[src/rtl/seven_segment_pkg.sv]
// Shared types and helpers for the multiplexed seven-segment scanner.
// Segment vectors are {g,f,e,d,c,b,a}, active-low.
package seven_segment_pkg;

  localparam logic [6:0] SEG_BLANK = 7'h7F;

  typedef struct packed {
    logic [3:0] nibble;
    logic       dp;
    logic       blank;
    logic       blink;
  } digit_ctrl_t;

  localparam digit_ctrl_t DIGIT_RESET = '{
    nibble: 4'h0,
    dp:     1'b0,
    blank:  1'b1,
    blink:  1'b0
  };

  function automatic int width_of(input int n);
    return (n > 1) ? $clog2(n) : 1;
  endfunction

  function automatic logic [6:0] enc7(input logic [3:0] nib);
    logic [6:0] s;
    unique case (nib)
      4'h0: s = 7'b1000000;
      4'h1: s = 7'b1111001;
      4'h2: s = 7'b0100100;
      4'h3: s = 7'b0110000;
      4'h4: s = 7'b0011001;
      4'h5: s = 7'b0010010;
      4'h6: s = 7'b0000010;
      4'h7: s = 7'b1111000;
      4'h8: s = 7'b0000000;
      4'h9: s = 7'b0010000;
      4'hA: s = 7'b0001000;
      4'hB: s = 7'b0000011;
      4'hC: s = 7'b1000110;
      4'hD: s = 7'b0100001;
      4'hE: s = 7'b0000110;
      4'hF: s = 7'b0001110;
    endcase
    return s;
  endfunction

endpackage

[src/rtl/seven_segment_scanner_if.sv]
// Display content in from the CPU side, pin-level drive out to the board.
// master = content producer, slave = scanner.
interface seven_segment_scanner_if #(
  parameter int NUM_DIGITS = 4,
  parameter int BRIGHT_W   = 4
);

  logic [4*NUM_DIGITS-1:0] digits;
  logic [NUM_DIGITS-1:0]   dp;
  logic [NUM_DIGITS-1:0]   blank;
  logic [NUM_DIGITS-1:0]   blink;
  logic                    lz_suppress;
  logic [BRIGHT_W-1:0]     brightness;
  logic [6:0]              seg;
  logic                    dp_n;
  logic [NUM_DIGITS-1:0]   an;
  logic                    frame_start;

  modport master (
    output digits, dp, blank, blink,
    output lz_suppress, brightness,
    input  seg, dp_n, an, frame_start
  );

  modport slave (
    input  digits, dp, blank, blink,
    input  lz_suppress, brightness,
    output seg, dp_n, an, frame_start
  );

endinterface

[src/rtl/seven_segment_timebase.sv]
// Slot counter, digit index, PWM phase, blink phase and frame strobe.
// Next-state values are exported so the anode register lines up with cnt.
module seven_segment_timebase
  import seven_segment_pkg::*;
#(
  parameter  int TICK_CYCLES = 16,
  parameter  int NUM_DIGITS  = 4,
  parameter  int BRIGHT_W    = 2,
  parameter  int BLINK_HALF  = 160,
  localparam int CNT_W       = width_of(TICK_CYCLES),
  localparam int IDX_W       = width_of(NUM_DIGITS)
) (
  input  logic                clk,
  input  logic                reset,
  output logic [CNT_W-1:0]    cnt_nxt,
  output logic [IDX_W-1:0]    idx,
  output logic [IDX_W-1:0]    idx_nxt,
  output logic [BRIGHT_W-1:0] p_nxt,
  output logic                snap_en,
  output logic                blink_phase,
  output logic                frame_start
);

  localparam int STEP = TICK_CYCLES >> BRIGHT_W;
  localparam int SUB_W = width_of(STEP);
  localparam int BL_W = width_of(BLINK_HALF);

  localparam logic [CNT_W-1:0] CNT_MAX =
    CNT_W'(TICK_CYCLES - 1);
  localparam logic [IDX_W-1:0] IDX_MAX =
    IDX_W'(NUM_DIGITS - 1);
  localparam logic [SUB_W-1:0] SUB_MAX =
    SUB_W'(STEP - 1);
  localparam logic [BL_W-1:0] BL_MAX =
    BL_W'(BLINK_HALF - 1);

  logic [CNT_W-1:0]    cnt;
  logic [SUB_W-1:0]    sub;
  logic [SUB_W-1:0]    sub_nxt;
  logic [BRIGHT_W-1:0] p;
  logic [BL_W-1:0]     bcnt;
  logic [BL_W-1:0]     bcnt_nxt;
  logic                cnt_wrap;
  logic                sub_wrap;
  logic                bl_wrap;

  // p tracks cnt / STEP with a sub-counter instead of a divider
  always_comb begin
    cnt_wrap = (cnt == CNT_MAX);
    sub_wrap = (sub == SUB_MAX);
    bl_wrap  = (bcnt == BL_MAX);
    cnt_nxt  = cnt_wrap ? '0 : cnt + 1'b1;
    idx_nxt  = idx;
    if (cnt_wrap)
      idx_nxt = (idx == IDX_MAX) ? '0 : idx + 1'b1;
    sub_nxt = (cnt_wrap || sub_wrap) ? '0 : sub + 1'b1;
    p_nxt = p;
    if (cnt_wrap)
      p_nxt = '0;
    else if (sub_wrap)
      p_nxt = p + 1'b1;
    bcnt_nxt = bl_wrap ? '0 : bcnt + 1'b1;
    snap_en  = (cnt == '0) && (idx == '0);
  end

  always_ff @(posedge clk or posedge reset) begin
    if (reset) begin
      cnt         <= '0;
      idx         <= '0;
      sub         <= '0;
      p           <= '0;
      bcnt        <= '0;
      blink_phase <= 1'b0;
      frame_start <= 1'b0;
    end else begin
      cnt         <= cnt_nxt;
      idx         <= idx_nxt;
      sub         <= sub_nxt;
      p           <= p_nxt;
      bcnt        <= bcnt_nxt;
      blink_phase <= blink_phase ^ bl_wrap;
      frame_start <= snap_en;
    end
  end

endmodule

[src/rtl/seven_segment_scanner.sv]
// Multiplexed common-anode seven-segment scanner with per-frame snapshot,
// leading-zero suppression, blink and PWM brightness.
module seven_segment_scanner
  import seven_segment_pkg::*;
#(
  parameter int CLK_FREQ_HZ   = 100_000_000,
  parameter int DIGIT_RATE_HZ = 1000,
  parameter int NUM_DIGITS    = 4,
  parameter int BRIGHT_W      = 4,
  parameter int BLINK_HZ      = 2
) (
  input logic clk,
  input logic reset,
  seven_segment_scanner_if.slave bus
);

  localparam int TICK_CYCLES = CLK_FREQ_HZ / DIGIT_RATE_HZ;
  localparam int BLINK_HALF = CLK_FREQ_HZ / (2 * BLINK_HZ);
  localparam int CNT_W = width_of(TICK_CYCLES);
  localparam int IDX_W = width_of(NUM_DIGITS);

  if (TICK_CYCLES == 0 ||
      TICK_CYCLES % (1 << BRIGHT_W) != 0) begin : g_bad_tick
    $error("TICK_CYCLES must be a nonzero multiple of 2**BRIGHT_W");
  end

  if (NUM_DIGITS < 1 || NUM_DIGITS > 8) begin : g_bad_digits
    $error("NUM_DIGITS must be in 1..8");
  end

  if (BLINK_HALF < 1) begin : g_bad_blink
    $error("BLINK_HZ too high for CLK_FREQ_HZ");
  end

  logic [CNT_W-1:0]    cnt_nxt;
  logic [IDX_W-1:0]    idx;
  logic [IDX_W-1:0]    idx_nxt;
  logic [BRIGHT_W-1:0] p_nxt;
  logic                snap_en;
  logic                blink_phase;
  logic                frame_start;

  seven_segment_timebase #(
    .TICK_CYCLES (TICK_CYCLES),
    .NUM_DIGITS  (NUM_DIGITS),
    .BRIGHT_W    (BRIGHT_W),
    .BLINK_HALF  (BLINK_HALF)
  ) u_timebase (
    .clk         (clk),
    .reset       (reset),
    .cnt_nxt     (cnt_nxt),
    .idx         (idx),
    .idx_nxt     (idx_nxt),
    .p_nxt       (p_nxt),
    .snap_en     (snap_en),
    .blink_phase (blink_phase),
    .frame_start (frame_start)
  );

  digit_ctrl_t [NUM_DIGITS-1:0] live;
  digit_ctrl_t [NUM_DIGITS-1:0] snap_q;
  digit_ctrl_t [NUM_DIGITS-1:0] snap_d;
  logic                         lz_q;
  logic                         lz_d;
  logic [NUM_DIGITS-1:0]        sup;
  logic                         lead;
  digit_ctrl_t                  cur;
  logic                         dark;
  logic [6:0]                   seg_d;
  logic                         dp_n_d;
  logic [NUM_DIGITS-1:0]        an_d;
  logic [6:0]                   seg_q;
  logic                         dp_n_q;
  logic [NUM_DIGITS-1:0]        an_q;

  // The frame's first digit must already see the fresh capture
  always_comb begin
    for (int i = 0; i < NUM_DIGITS; i++) begin
      live[i] = '{
        nibble: bus.digits[4*i +: 4],
        dp:     bus.dp[i],
        blank:  bus.blank[i],
        blink:  bus.blink[i]
      };
    end
    snap_d = snap_en ? live : snap_q;
    lz_d   = snap_en ? bus.lz_suppress : lz_q;
  end

  always_comb begin
    sup  = '0;
    lead = lz_d;
    for (int i = NUM_DIGITS - 1; i > 0; i--) begin
      if (lead && snap_d[i].nibble == 4'h0 && !snap_d[i].dp)
        sup[i] = 1'b1;
      else
        lead = 1'b0;
    end
  end

  // seg follows idx; an follows next cnt so it is dark at cnt == 0
  always_comb begin
    cur    = snap_d[idx];
    dark   = cur.blank | sup[idx] | (cur.blink & blink_phase);
    seg_d  = dark ? SEG_BLANK : enc7(cur.nibble);
    dp_n_d = dark | ~cur.dp;
    an_d   = '1;
    if (cnt_nxt != '0 && p_nxt < bus.brightness)
      an_d[idx_nxt] = 1'b0;
  end

  always_ff @(posedge clk or posedge reset) begin
    if (reset) begin
      snap_q <= {NUM_DIGITS{DIGIT_RESET}};
      lz_q   <= 1'b0;
      seg_q  <= SEG_BLANK;
      dp_n_q <= 1'b1;
      an_q   <= '1;
    end else begin
      snap_q <= snap_d;
      lz_q   <= lz_d;
      seg_q  <= seg_d;
      dp_n_q <= dp_n_d;
      an_q   <= an_d;
    end
  end

  assign bus.seg         = seg_q;
  assign bus.dp_n        = dp_n_q;
  assign bus.an          = an_q;
  assign bus.frame_start = frame_start;

endmodule

[src/flat_wrapper.sv]
// flat-port wrapper written by rule: the top's interface ports become plain ports
module seven_segment_scanner_flat import seven_segment_pkg::*;
#(
  parameter int CLK_FREQ_HZ   = 100_000_000,
  parameter int DIGIT_RATE_HZ = 1000,
  parameter int NUM_DIGITS    = 4,
  parameter int BRIGHT_W      = 4,
  parameter int BLINK_HZ      = 2
)
  (clk, reset, bus_digits, bus_dp, bus_blank, bus_blink, bus_lz_suppress, bus_brightness, bus_seg, bus_dp_n, bus_an, bus_frame_start);
  seven_segment_scanner_if #(.NUM_DIGITS(NUM_DIGITS), .BRIGHT_W(BRIGHT_W)) bus_i ();
  input logic clk;
  input logic reset;
  input wire logic [$bits(bus_i.digits)-1:0] bus_digits;
  input wire logic [$bits(bus_i.dp)-1:0] bus_dp;
  input wire logic [$bits(bus_i.blank)-1:0] bus_blank;
  input wire logic [$bits(bus_i.blink)-1:0] bus_blink;
  input wire logic [$bits(bus_i.lz_suppress)-1:0] bus_lz_suppress;
  input wire logic [$bits(bus_i.brightness)-1:0] bus_brightness;
  output wire logic [$bits(bus_i.seg)-1:0] bus_seg;
  output wire logic [$bits(bus_i.dp_n)-1:0] bus_dp_n;
  output wire logic [$bits(bus_i.an)-1:0] bus_an;
  output wire logic [$bits(bus_i.frame_start)-1:0] bus_frame_start;
  assign bus_i.digits = bus_digits;
  assign bus_i.dp = bus_dp;
  assign bus_i.blank = bus_blank;
  assign bus_i.blink = bus_blink;
  assign bus_i.lz_suppress = bus_lz_suppress;
  assign bus_i.brightness = bus_brightness;
  assign bus_seg = bus_i.seg;
  assign bus_dp_n = bus_i.dp_n;
  assign bus_an = bus_i.an;
  assign bus_frame_start = bus_i.frame_start;
  seven_segment_scanner #(.CLK_FREQ_HZ(CLK_FREQ_HZ), .DIGIT_RATE_HZ(DIGIT_RATE_HZ), .NUM_DIGITS(NUM_DIGITS), .BRIGHT_W(BRIGHT_W), .BLINK_HZ(BLINK_HZ)) u_core (.clk(clk), .reset(reset), .bus(bus_i));
endmodule
[config.mk]
export PLATFORM = ihp-sg13g2
export DESIGN_NAME = seven_segment_scanner_flat
export DESIGN_NICKNAME = d
export VERILOG_FILES = /design/src/rtl/seven_segment_pkg.sv /design/src/rtl/seven_segment_scanner_if.sv /design/src/rtl/seven_segment_timebase.sv /design/src/rtl/seven_segment_scanner.sv /design/src/flat_wrapper.sv
export SDC_FILE = /design/constraint.sdc
export NUM_CORES = 1
export LEC_CHECK = 0
export BUFFER_PORTS_ARGS = -buffer_cell sg13g2_buf_2
export CAP_MARGIN = 20
export CORE_UTILIZATION = 40
export CTS_BUF_LIST = sg13g2_buf_2
export CTS_CLUSTER_DIAMETER = 40
export DETAILED_ROUTE_END_ITERATION = 10
export RECOVER_POWER = 100
export SYNTH_ARGS = -nofsm -noshare
export SYNTH_HDL_FRONTEND = slang
export SYNTH_SLANG_ARGS = --single-unit
[constraint.sdc]
create_clock -name clk -period 3.05 [get_ports clk]
set_input_delay 0.915 -clock clk [delete_from_list [all_inputs] [get_ports clk]]
set_output_delay 0.915 -clock clk [all_outputs]
set_load 0.05 [all_outputs]
* Word-level counts from Yosys, hierarchy flattened
Memory sizes are Yosys's and may differ from the RTL's.
Index checks and enable logic that the tools add are counted.
** Storage, ports and cells
- Logic and storage cells :: 89
- Output and inout bits :: 13
- Bits in read-only memories :: 112
- RAM bits :: 0
- Bits of input ports :: 35
- Latch bits :: 0
- Bits in registers :: 104
- Memories :: 1
** Cells by class
- Magnitude comparators :: 4
- Bitwise operators :: 7
- Equal/unequal tests :: 4
- Reductions and logical operators :: 19
- Divide/modulo/power cells :: 0
- Multiply operators :: 0
- $add $sub $neg :: 5
- Mux-type cells :: 22
- Shift-type cells :: 0
** Memory list
- (no name shown) :: words 16, bits a word 7, rd ports 1, clocked after memory_dff 0, wr ports 0, RTL line seven_segment_pkg.sv:27 : unique case (nib)
** Operators by type and width (count)
- 28-bit two-way mux :: 1
- 25-bit by 1-bit adder with 25-bit output, second input constant :: 1
- 25-bit == test, second input constant :: 1
- 25-bit two-way mux :: 1
- 17-bit by 1-bit adder with 17-bit output, second input constant :: 1
- 17-bit == test, second input constant :: 1
- 17-bit logical NOT :: 1
- 17-bit two-way mux :: 1
- 17-bit nonzero test :: 1
- 7-bit binary-select mux with 2-bit select :: 1
- 7-bit two-way mux :: 2
- 13-bit by 1-bit adder with 13-bit output, second input constant :: 1
- 13-bit == test, second input constant :: 1
- 13-bit two-way mux :: 1
- 4-bit logical NOT :: 3
- 4-bit two-way mux :: 3
- 1-bit logical AND :: 9
- 1-bit two-way mux :: 8
- 2-bit by 3-bit < comparator with 1-bit output, second input constant :: 2
- 4-bit by 1-bit adder with 4-bit output, second input constant :: 1
- 4-bit < comparator :: 1
- 2-bit two-way mux :: 2
- 4-bit inverter :: 1
- 1-bit logical NOT :: 3
- 11 further kinds :: 13

* Depth between registers and ports, before layout
Gate-level depths: netlist of run 1.
- Depth in word-level cells :: 18
- Mapped depth :: 11
- Mapped depth without buffers :: 8

* By module
A second synthesis of run 1 with hierarchy kept.
** Unflattened totals
- Cells, all modules :: 469
- Area total of the unflattened synthesis :: 9267.9 um^2
** By module, submodules not included
- seven_segment_timebase :: area each 5279.9 um^2, instances 1, cells each 276, seq. area each 3086.3 um^2
- seven_segment_scanner :: area each 3988.0 um^2, instances 1, cells each 193, seq. area each 2008.5 um^2

* Worst setup path before layout of run 1
No wires, ideal clock.
- Path kind :: input to register
- Start point :: in bus_digits[9]
- End point :: reg u_core.seg_q[6], in the netlist u_core.bus.seg[6]
- Path slack :: 1.098 ns
- Arrival :: 1.813 ns
- Path buffers :: 1
- Setup time :: 0.139 ns
- Stages on the path :: 8
- Data required time :: 2.911 ns
- Cell sequence :: inv_1 -> nor3_1 -> a21oi_1 -> a221oi_1 -> or2_1 -> buf_2 -> mux2_1 -> a221oi_1
** On the way
- Cells in the longest elaborated chain, start to end :: 13
- Elaborated cells between the ends (all ways) :: 17
- Classes of those cells :: mux: 9; bitwise: 2; reduce/logical: 5; memory: 1
** Ends and longest elaborated chain
- start: declaration :: RTL line flat_wrapper.sv:14 : input wire logic [$bits(bus_i.digits)-1:0] bus_digits;
- 28-bit two-way mux (*) :: RTL line seven_segment_scanner.sv:86 : snap_d = snap_en ? live : snap_q;
- 4-bit logical NOT :: RTL line seven_segment_scanner.sv:94 : if (lead && snap_d[i].nibble == 4'h0 && !snap_d[i].dp)
- 1-bit logical AND (2 in series) :: RTL line seven_segment_scanner.sv:94
- 1-bit two-way mux :: RTL line seven_segment_scanner.sv:94
- 1-bit logical AND (2 in series) :: RTL line seven_segment_scanner.sv:94
- 1-bit two-way mux :: RTL line seven_segment_scanner.sv:94
- 1-bit binary-select mux with 2-bit select :: RTL line seven_segment_scanner.sv:104 : dark = cur.blank | sup[idx] | (cur.blink & blink_phase);
- 1-bit two-way mux (not written as such) :: RTL line seven_segment_scanner.sv:104
- 1-bit OR (2 in series) :: RTL line seven_segment_scanner.sv:104
- 7-bit two-way mux (*) :: RTL line seven_segment_scanner.sv:105 : seg_d = dark ? SEG_BLANK : enc7(cur.nibble);
- end signal: assignment :: RTL line seven_segment_scanner.sv:122 : seg_q <= seg_d;
- end: declaration :: RTL line seven_segment_scanner.sv:72 : logic [6:0] seg_q;
Every way passes the cells marked *; elsewhere a longest branch is shown, timed or not. The select of a mux whose other input is x is not followed.

==> results of run 1 <==
-- worst max-delay path: cells and delay by family, from the launching register on --
family                 cells  cell delay (ps)
and+or+nand+nor            4              660
DFF                        1              230
buffers and inverters      4              710
muxes                      2              380
-- layout make-up --
class	count	area, um^2	share of cell area, %
clock buffers	17	154	1.50
clock inverters	8	43.5	0.424
inverters	40	218	2.12
multi-input cells	381	4100	39.9
flip-flops and latches	104	5090	49.6
repair buffers	83	664	6.46
-- per-layer routing --
layer   vias up  GRT usage, %  wire, um
Metal5        -             0        18
Metal4        2        0.0731       415
Metal2     1877          15.6      8900
Metal1     2150             -         -
Metal3       82          9.65      6980
-- registers in the layout, indices dropped and copies added (netlist names) --
signal                         flops
u_core.u_timebase.sub             13
u_core.bus.an                      4
u_core.bus.dp_n                    1
u_core.u_timebase.bcnt            25
u_core.u_timebase.frame_start      1
u_core.u_timebase.p                4
u_core.lz_q                        1
u_core.u_timebase.blink_phase      1
u_core.bus.seg                     7
u_core.u_timebase.cnt             17
u_core.u_timebase.idx              2
u_core.snap_q                     28
-- cell families (layout without fill, tap and decap cells) --
kind of cell	Yosys count	in the layout	share of synthesized area, %
buffers and inverters	77	148	5.84
AND/OR/NAND/NOR	241	241	23.2
multiplexers	19	19	3.72
AO/OA/AOI/OAI	66	66	7.09
XOR/XNOR	55	55	8.15
flip-flops	104	104	52.0
-- synthesized netlist by cell type, drive strengths merged --
| master | instances | area share, % |
|---|---|---|
| a21o | 2 | 0.26 |
| a21oi | 18 | 1.7 |
| a221oi | 13 | 1.9 |
| a22oi | 7 | 0.78 |
| and2 | 9 | 0.83 |
| and3 | 8 | 1.0 |
| and4 | 10 | 1.5 |
| buf | 37 | 3.6 |
| dfrbpq | 104 | 52 |
| inv | 40 | 2.2 |
| mux2 | 18 | 3.3 |
| mux4 | 1 | 0.39 |
| nand2 | 42 | 3.1 |
| nand2b | 11 | 1.0 |
| nand3 | 20 | 1.9 |
| nand3b | 3 | 0.39 |
| nand4 | 18 | 2.0 |
| nor2 | 57 | 4.3 |
| nor2b | 4 | 0.37 |
| nor3 | 12 | 1.1 |
| nor4 | 27 | 3.3 |
| o21ai | 26 | 2.4 |
| or2 | 10 | 0.93 |
| or3 | 2 | 0.26 |
| or4 | 8 | 1.2 |
| xnor2 | 35 | 5.2 |
| xor2 | 20 | 3.0 |
-- metrics by stage --
stage               std cells  cell area, um^2  setup slack [ps]  util (%)  total power (W)
finish                    633            10300               954      42.5          0.00233
floorplan                 562             9790               139         -          0.00193
global placement          608            10100               942      41.9          0.00197
global route              633            10300               776      42.5          0.00240
detailed placement        608            10100               935      41.9          0.00197
CTS                       633            10300               982      42.7          0.00234
-- power breakdown --
| part | switching [W] | total, W | internal, W |
|---|---|---|---|
| clock | 0.000280 | 0.000398 | 0.000117 |
| combinational | 0.0000641 | 0.000103 | 0.0000387 |
| sequential | 0.00000803 | 0.00183 | 0.00182 |
-- worst min path at each step --
stage	end	slack, ps
after floorplan	u_core.u_timebase.bcnt[3]	260
after CTS	u_core.snap_q[15]	300
final	u_core.u_timebase.bcnt[3]	300
after global routing	u_core.snap_q[15]	330
after global placement	u_core.u_timebase.bcnt[3]	270
after detailed placement	u_core.snap_q[15]	280
-- layout by cell type (no fill, tap or decap), types with 2 or more instances in the layout --
master and count:
buf_2 51, nand4_1 18, and4_1 10, nor3_1 12, xor2_1 20, and3_1 8
nand3b_1 3, o21ai_1 26, a21oi_1 18, and2_1 9, dfrbpq_1 104, or4_1 8
nor2b_1 4, a22oi_1 7, or3_1 2, inv_1 48, a21o_1 2, nor4_1 26
nand2_1 42, a221oi_1 13, or2_1 10, nand2b_1 11, mux2_1 18, nand3_1 20
nor2_1 56, xnor2_1 35, buf_1 49
==> flow_metrics.env, run 1 <==
export IMPL_seq_area_frac_synth_pct=52.0
export IMPL_clock_sinks=104
export IMPL_die_h_um=191
export IMPL_gp_congestion=0.488
export IMPL_grt_pass1_vias=4330
export IMPL_grt_usage_pct=6.18
export IMPL_dpl_hpwl_mm=12.8
export IMPL_startpoint="u_core.u_timebase.cnt[15]"
export IMPL_crit_type="reg2reg"
export IMPL_drive_gt1_share_pct=8.37
export IMPL_post_cts_setup_buffers=0
export IMPL_critPathMaxFanout=7
export IMPL_cts_tree="done"
export IMPL_ir_drop_mv=4.61
export IMPL_worstMarginPinSlew_ps=446
export IMPL_grt_overflow=0
export IMPL_synth_nets=597
export IMPL_routedWlPerCell_um=25.8
export IMPL_drt_iter0_markers=280
export IMPL_crit_path_end_kind="flop"
export IMPL_ant_nets=0
export IMPL_num_antenna_cells=0
export IMPL_worstPathArrival_ps=2350
export IMPL_cp_slowest_stage_delay_ps=260
export IMPL_cts_buffers=17
export IMPL_worst_setup_path_start_kind="flop"
export IMPL_finalHoldViolations=0
export IMPL_path_cells="nor4_1 -> and3_1 -> buf_1 -> nand2_1 -> inv_1 -> buf_1 -> buf_1 -> mux2_1 -> mux4_1 -> and2_1"
export IMPL_drt_vias_per_instance=6.49
export IMPL_die_area_um2=36700
export IMPL_ys_ff_latch=104
export IMPL_holdCritStartpoint="u_core.u_timebase.bcnt[3]"
export IMPL_first_pass_iters=4
export IMPL_critPathCapture="u_core.bus.dp_n"
export IMPL_cts_resized=0
export IMPL_clock_root_buffer="buf_2"
export IMPL_antenna_found_initial=0
export IMPL_clk_pin_slew_worst_paths_ps=80
export IMPL_grt_pass1_wl_mm=26.6
export IMPL_taps=0
export IMPL_r2r_end="u_core.bus.dp_n"
export IMPL_drv_cap=0
export IMPL_clockBufferDepth=2
export IMPL_layout_nets=662
export IMPL_fin_tns_setup_ps=0
export IMPL_powerDensity_nw_per_um2=227
export IMPL_post_route_period_util_pct=68.7
export IMPL_whs_path_depth=1
export IMPL_rr_worst_depth=10
export IMPL_core_area_um2=24200
export IMPL_grt_max_degree=17
export IMPL_port_buffers=47
export IMPL_syn_to_final_growth_pct=4.91
export IMPL_vias=4111
export IMPL_avgSynthCellArea_um2=17.4
export IMPL_timing_fmax_mhz=477
export IMPL_ys_warnings_count=1
export IMPL_relSlewSlack_pct=82.2
export IMPL_die_x_um=191
export IMPL_required_ps=3300
export IMPL_critPathSlowestCell="and3_1"
export IMPL_hold_worst_slack_ps=298
export IMPL_wl_mm=16.3
export IMPL_ys_types=34
export IMPL_clk_latency_ps=370
export IMPL_synth_area_um2=9790
export IMPL_period_minus_slack_ps=2100
export IMPL_min_path_type="reg2reg"
export IMPL_holdBufCountCts=0
export IMPL_clock_skew_ps=15.3
export IMPL_drv_fanout=1
export IMPL_reg2reg_slack_ps=950
export IMPL_initial_core_util_pct=40.5
export IMPL_rsz0062_at_grt="false"
export IMPL_p_leak_nw=905
export IMPL_failed_checks="max-fanout violations"
export IMPL_synthCells=562
export IMPL_drc_errors=0
export IMPL_rows=41
export IMPL_status="complete, but fails checks"
export IMPL_cts_htree_levels=4
export IMPL_reg2reg_from="u_core.u_timebase.cnt[15]"
export IMPL_crit_path_frequent_cell="buf_1"
export IMPL_io_pins=48
export IMPL_finalSetupViolCount=0
export IMPL_fill_cells=1485
export IMPL_final_max_slew_viol_count=0
(Power assumes the default switching activity.)
==> run 2: changes to the inputs <==
- ABC_AREA: not set -> 1
- clock period: 3.05 -> 2.2 ns (I/O delays scaled with it)
==> run 2 against run 1 <==
Compared with the run above:
- the flow still finishes with violations (max-fanout violations)
- design area fell by 4.8%
- non-clock buffer count rose by 5
- clock skew fell by 0.83 ps
- clock power rose by 39%
- combinational power rose by 34%
- synthesized cell count rose by 2.0%
- largest power group unchanged
- largest cell class unchanged
- sequential power rose by 38%
- utilization rose by 2.1 points
- via count fell by 5.3%
- first-iteration DRC count fell by 47%
==> flow_metrics.env, run 2 <==
export IMPL_status="complete, but fails checks"
export IMPL_failed_checks="max-fanout violations"
export IMPL_io_pins=48
export IMPL_reg_top3="u_core.snap_q (28), u_core.u_timebase.bcnt (25), u_core.u_timebase.cnt (17)"
export IMPL_drv_cap=0
export IMPL_dpl_hpwl_mm=11.6
export IMPL_yosys_top_cells_area="dfrbpq_1, nand2_1, inv_1"
export IMPL_grt_usage_pct=6.17
export IMPL_cp_slowest_stage_delay_ps=210
export IMPL_synth_largest_area_cell="dfrbpq_1"
export IMPL_largest_register="u_core.snap_q"
export IMPL_post_route_period_util_pct=89.9
export IMPL_clk_pin_slew_worst_paths_ps=80
export IMPL_synthCells=573
export IMPL_critPathMaxFanout=3
export IMPL_critPathSlowestCell="dfrbpq_1"
export IMPL_yosysMostFrequentCell="dfrbpq_1"
export IMPL_synth_top_area_share_pct=57.2
export IMPL_setup_ws_ps=223
export IMPL_synth_nets=608
export IMPL_power_switching_w=0.000486
export IMPL_finalSetupViolCount=0
export IMPL_mostFrequentLayoutCells="inv_1, dfrbpq_1, nand2_1"
export IMPL_die_h_um=184
export IMPL_cts_tree="done"
export IMPL_period_minus_slack_ps=1980
export IMPL_clockBufferDepth=2
export IMPL_drive_gt1_share_pct=9.32
export IMPL_grt_pass1_wl_mm=24.6
export IMPL_comb_power_share_pct=4.3
export IMPL_fin_tns_setup_ps=0
export IMPL_min_path_type="reg2reg"
export IMPL_clk_latency_ps=350
export IMPL_initial_core_util_pct=40.6
export IMPL_num_antenna_cells=0
export IMPL_clockPowerShare_pct=17.2
export IMPL_synth_area_um2=8910
export IMPL_relSlewSlack_pct=82.1
export IMPL_ant_nets=0
export IMPL_final_max_slew_viol_count=0
export IMPL_p_leak_nw=789
export IMPL_routedWlPerCell_um=21.6
export IMPL_cts_buffers=17
export IMPL_drt_vias_per_instance=5.76
export IMPL_required_ps=2430
export IMPL_seq_area_frac_synth_pct=57.2
export IMPL_crit_path_frequent_cell="nand2_1"
export IMPL_ys_ff_latch=104
export IMPL_drc_errors=0
export IMPL_p_int_w=0.00273
export IMPL_wl_mm=14.6
export IMPL_reg2reg_slack_ps=220
export IMPL_path_cells="nand2_1 -> nor2b_2 -> nand2_1 -> nor2b_2 -> nand2_1 -> nor2b_1 -> nand2_1 -> nor2_1 -> nand3_1 -> inv_1 -> nand3_1 -> nor4_2 -> nand2_1 -> nand2_1 -> nor2_1 -> nand2_1 -> nor2_1"
export IMPL_port_buffers=47
export IMPL_avgSynthCellArea_um2=15.6
export IMPL_worstPathArrival_ps=2210
export IMPL_power_w=0.00322
export IMPL_drt_iter0_markers=148
export IMPL_first_pass_iters=4
export IMPL_clock_root_buffer="buf_2"
export IMPL_clock_sinks=104
export IMPL_die_x_um=184
export IMPL_crit_type="reg2reg"
export IMPL_ys_types=24
export IMPL_grt_overflow=0
export IMPL_vias=3893
export IMPL_worstMarginPinSlew_ps=449
export IMPL_drv_fanout=1
export IMPL_clock_skew_ps=14.5
export IMPL_holdCritStartpoint="u_core.u_timebase.cnt[0]"
export IMPL_taps=0
export IMPL_largest_reg_flops=28
export IMPL_syn_to_final_growth_pct=9.77
export IMPL_antenna_found_initial=0
export IMPL_gp_congestion=0.460
export IMPL_grt_max_degree=17
export IMPL_finalHoldViolations=0
export IMPL_swShare_pct=15.1
export IMPL_ys_warnings_count=1
export IMPL_seqPwrFrac_pct=78.6
export IMPL_die_area_um2=34000
export IMPL_startpoint="u_core.u_timebase.cnt[0]"
export IMPL_pre_cts_slack_ps=103
export IMPL_reg2reg_from="u_core.u_timebase.cnt[0]"
export IMPL_cts_htree_levels=4
export IMPL_synthTopCellsByCount="dfrbpq_1, nand2_1, inv_1"
export IMPL_worst_setup_path_start_kind="flop"
export IMPL_layout_nets=705
export IMPL_ir_drop_mv=4.78
export IMPL_ys_flop_type="dfrbpq_1"
export IMPL_powerDensity_nw_per_um2=329
export IMPL_core_area_um2=21900
export IMPL_crit_path_end_kind="flop"
export IMPL_rows=39
export IMPL_timing_fmax_mhz=506
export IMPL_grt_pass1_vias=4111
## run 2: critical path: cells and delay by family (launching register included)
kind | cells | cell delay (ps)
and+or+nand+nor | 16 | 1560
buffers and inverters | 1 | 80
DFF | 1 | 210
## run 2: path summary, 6_finish.rpt
check,endpoint,cells after the start
max,u_core.bus.an[3],17
min,u_core.u_timebase.cnt[0],1
max reg2reg,u_core.bus.an[3],17
min reg2reg,u_core.u_timebase.cnt[0],1
max in group asynchronous,u_core.snap_q[15],5
min in group asynchronous,u_core.snap_q[8],2
## run 2: cell type report
class / instances / area, um^2
inverter: 96 / 523
clock buffer: 17 / 154
multi-input combinational: 363 / 3240
sequential: 104 / 5090
clock inverter: 8 / 43.5
timing repair buffer: 88 / 724
fill: 1377 / 12200
## run 2: power by group through the flow
stage                     logic [W]  registers, W  clock network, W
after floorplan           0.0000829       0.00258                 0
final                      0.000138       0.00253          0.000552
after detailed placement   0.000143       0.00258                 0
after global placement     0.000141       0.00258                 0
after CTS                  0.000144       0.00252          0.000578
after global routing       0.000155       0.00252          0.000649
## run 2: what timing repair did
item	in CTS	in global routing
gates resized for setup	0	4
setup buffers	0	3
setup endpoints to repair	0	8
hold buffers	0	0
## run 2: per-stage QoR
| step | cells | instance area, um^2 | hold slack [ps] | util [%] |
|---|---|---|---|---|
| 2_1_floorplan | 573 | 8910 | 237 | - |
| 3_3_place_gp | 648 | 9590 | 248 | 43.7 |
| 3_5_place_dp | 648 | 9590 | 251 | 43.7 |
| 4_1_cts | 673 | 9790 | 271 | 44.6 |
| 5_1_grt | 676 | 9780 | 297 | 44.6 |
| 6_report | 676 | 9780 | 269 | 44.6 |
## run 2: cell families (layout without fill, tap and decap cells)
family,after synthesis,after routing,synth area share (%)
flops,104,104,57.2
mux,3,3,0.611
simple gates,285,285,26.4
compound gates,53,53,5.58
buf+inv,106,209,6.68
xor+xnor,22,22,3.58
## run 2: metal layers
| layer | routed length (um) | up-vias | part of all wire [%] | global-route usage [%] |
|---|---|---|---|---|
| Metal1 | - | 2086 | - | - |
| Metal5 | 0 | - | 0 | 0 |
| Metal2 | 7790 | 1743 | 53 | 15.7 |
| Metal4 | 374 | 2 | 2.6 | 0 |
| Metal3 | 6460 | 62 | 44 | 9.60 |
==> run 3: changes to the inputs <==
- PLACE_DENSITY: not set -> 0.62
==> run 3 against run 2 <==
Compared with the run above:
- the flow still finishes with violations (max-fanout violations)
- sequential cell count unchanged
- combinational power about the same
- via count increased by 0.67%
==> flow_metrics.env, run 3 (synthesis gave the netlist of run 2 again) <==
export IMPL_cts_tree="done"
export IMPL_worst_setup_path_start_kind="flop"
export IMPL_post_route_period_util_pct=90.2
export IMPL_fill_cells=1352
export IMPL_dpl_cell_area_um2=9530
export IMPL_port_buffers=47
export IMPL_drt_vias_per_instance=5.85
export IMPL_post_route_util_pct=44.3
export IMPL_vias=3919
export IMPL_period_minus_slack_ps=1980
export IMPL_grt_overflow=0
export IMPL_clock_sinks=104
export IMPL_holdBufCountCts=0
export IMPL_ir_drop_mv=5.51
export IMPL_cts_htree_levels=4
export IMPL_reg_top3="u_core.snap_q (28), u_core.u_timebase.bcnt (25), u_core.u_timebase.cnt (17)"
export IMPL_timing_fmax_mhz=504
export IMPL_initial_core_util_pct=40.6
export IMPL_crit_type="reg2reg"
export IMPL_io_pins=48
export IMPL_status="complete, but fails checks"
export IMPL_finalHoldViolations=0
export IMPL_rows=39
export IMPL_powerDensity_nw_per_um2=331
export IMPL_drt_iter0_markers=172
export IMPL_core_area_um2=21900
export IMPL_grt_pass1_vias=4040
export IMPL_clk_latency_ps=360
export IMPL_drive_gt1_share_pct=8.66
export IMPL_final_max_slew_viol_count=0
export IMPL_worstMarginPinSlew_ps=460
export IMPL_failed_checks="max-fanout violations"
export IMPL_drv_fanout=1
export IMPL_setup_ws_ps=216
export IMPL_grt_usage_pct=6.02
export IMPL_power_w=0.00322
export IMPL_mostFrequentLayoutCells="inv_1, dfrbpq_1, nand2_1"
export IMPL_cts_buffers=17
export IMPL_fin_tns_setup_ps=0
export IMPL_ant_nets=0
export IMPL_relSlewSlack_pct=81.6
export IMPL_clock_root_buffer="buf_2"
export IMPL_die_x_um=184
export IMPL_design_area_um2=9720
export IMPL_grt_max_degree=17
export IMPL_routedWlPerCell_um=21.8
export IMPL_worstPathArrival_ps=2210
export IMPL_syn_to_final_growth_pct=9.04
export IMPL_first_pass_iters=4
export IMPL_required_ps=2430
export IMPL_grt_pass1_wl_mm=24.0
export IMPL_clk_pin_slew_worst_paths_ps=80
export IMPL_largest_register="u_core.snap_q"
export IMPL_clockBufferDepth=2
export IMPL_critPathMaxFanout=3
export IMPL_clock_skew_ps=11.3
export IMPL_drv_cap=0
export IMPL_largest_reg_flops=28
export IMPL_die_h_um=184
export IMPL_taps=0
export IMPL_min_path_type="reg2reg"
export IMPL_finalSetupViolCount=0
export IMPL_die_area_um2=34000
export IMPL_pre_cts_slack_ps=198
export IMPL_antenna_found_initial=0
export IMPL_dpl_hpwl_mm=11.5
export IMPL_p_leak_nw=797
export IMPL_layout_nets=699
export IMPL_gp_congestion=0.456
export IMPL_drc_errors=0
export IMPL_crit_path_end_kind="flop"
export IMPL_num_antenna_cells=0
export IMPL_wl_mm=14.6
export IMPL_rsz0062_at_grt="false"
## run 3: changes by cell type in the layout (fill, tap and decap cells not counted)
cell | previous run | this run
buf_1 | 52 | 47
nand2_1 | 101 | 103
nand2_2 | 2 | 0
nor2b_1 | 16 | 18
nor2b_2 | 3 | 1
buf_4 | 1 | 0
## run 3: final cells by class
cell class / count / area (um^2) / share of cell area, %
inverters: 96 / 523 / 5.38
flip-flops and latches: 104 / 5090 / 52.4
repair buffers: 82 / 673 / 6.93
multi-input cells: 363 / 3230 / 33.2
clock inverters: 8 / 43.5 / 0.448
clock buffers: 17 / 154 / 1.59
## run 3: worst paths after layout
| kind | startpoint | to | slack [ps] | cells after the start |
|---|---|---|---|---|
| setup reg to reg | u_core.u_timebase.cnt[0] | u_core.u_timebase.cnt[15] | 220 | 14 |
| setup / recovery | u_core.u_timebase.cnt[0] | u_core.u_timebase.cnt[15] | 220 | 14 |
| min in group asynchronous | reset | u_core.u_timebase.bcnt[18] | 610 | 2 |
| hold reg to reg | u_core.u_timebase.cnt[0] | u_core.u_timebase.cnt[0] | 270 | 1 |
| max in group asynchronous | reset | u_core.u_timebase.cnt[11] | 1030 | 4 |
| hold / removal | u_core.u_timebase.cnt[0] | u_core.u_timebase.cnt[0] | 270 | 1 |
## run 3: critical path, stage by stage (launching register included)
cell and delay (ps):
dfrbpq_1 220, nand2_1 100, nor2b_1 120, nand2_1 100
nor2b_1 120, nand2_1 120, nor2b_1 100, nand2_1 110
nor2_1 130, nand2_1 90, nor3_1 180, nand2_1 150
nor2_1 150, a21oi_1 100, nor3_1 80
## run 3: what timing repair did
action | CTS | global route
setup endpoints to repair | 0 | 5
resized for setup | 0 | 1
setup buffers | 0 | 2
hold endpoints to repair | 0 | 0
## run 3: power by group
| group | internal, W | switching [W] |
|---|---|---|
| Combinational | 0.0000456 | 0.0000902 |
| Sequential | 0.00252 | 0.00000588 |
| Clock | 0.000163 | 0.000393 |
## run 3: metal layers
layer	track usage [%]	vias to the layer above	wire, um
Metal5	0	-	0
Metal4	0	0	391
Metal3	9.62	76	6470
Metal2	15.0	1766	7750
Metal1	-	2077	-
## run 3: stage by stage
step                      instances  hold WS, ps
after floorplan                 573          237
after global placement          643          246
after detailed placement        643          255
after CTS                       668          277
after global routing            670          293
final                           670          274
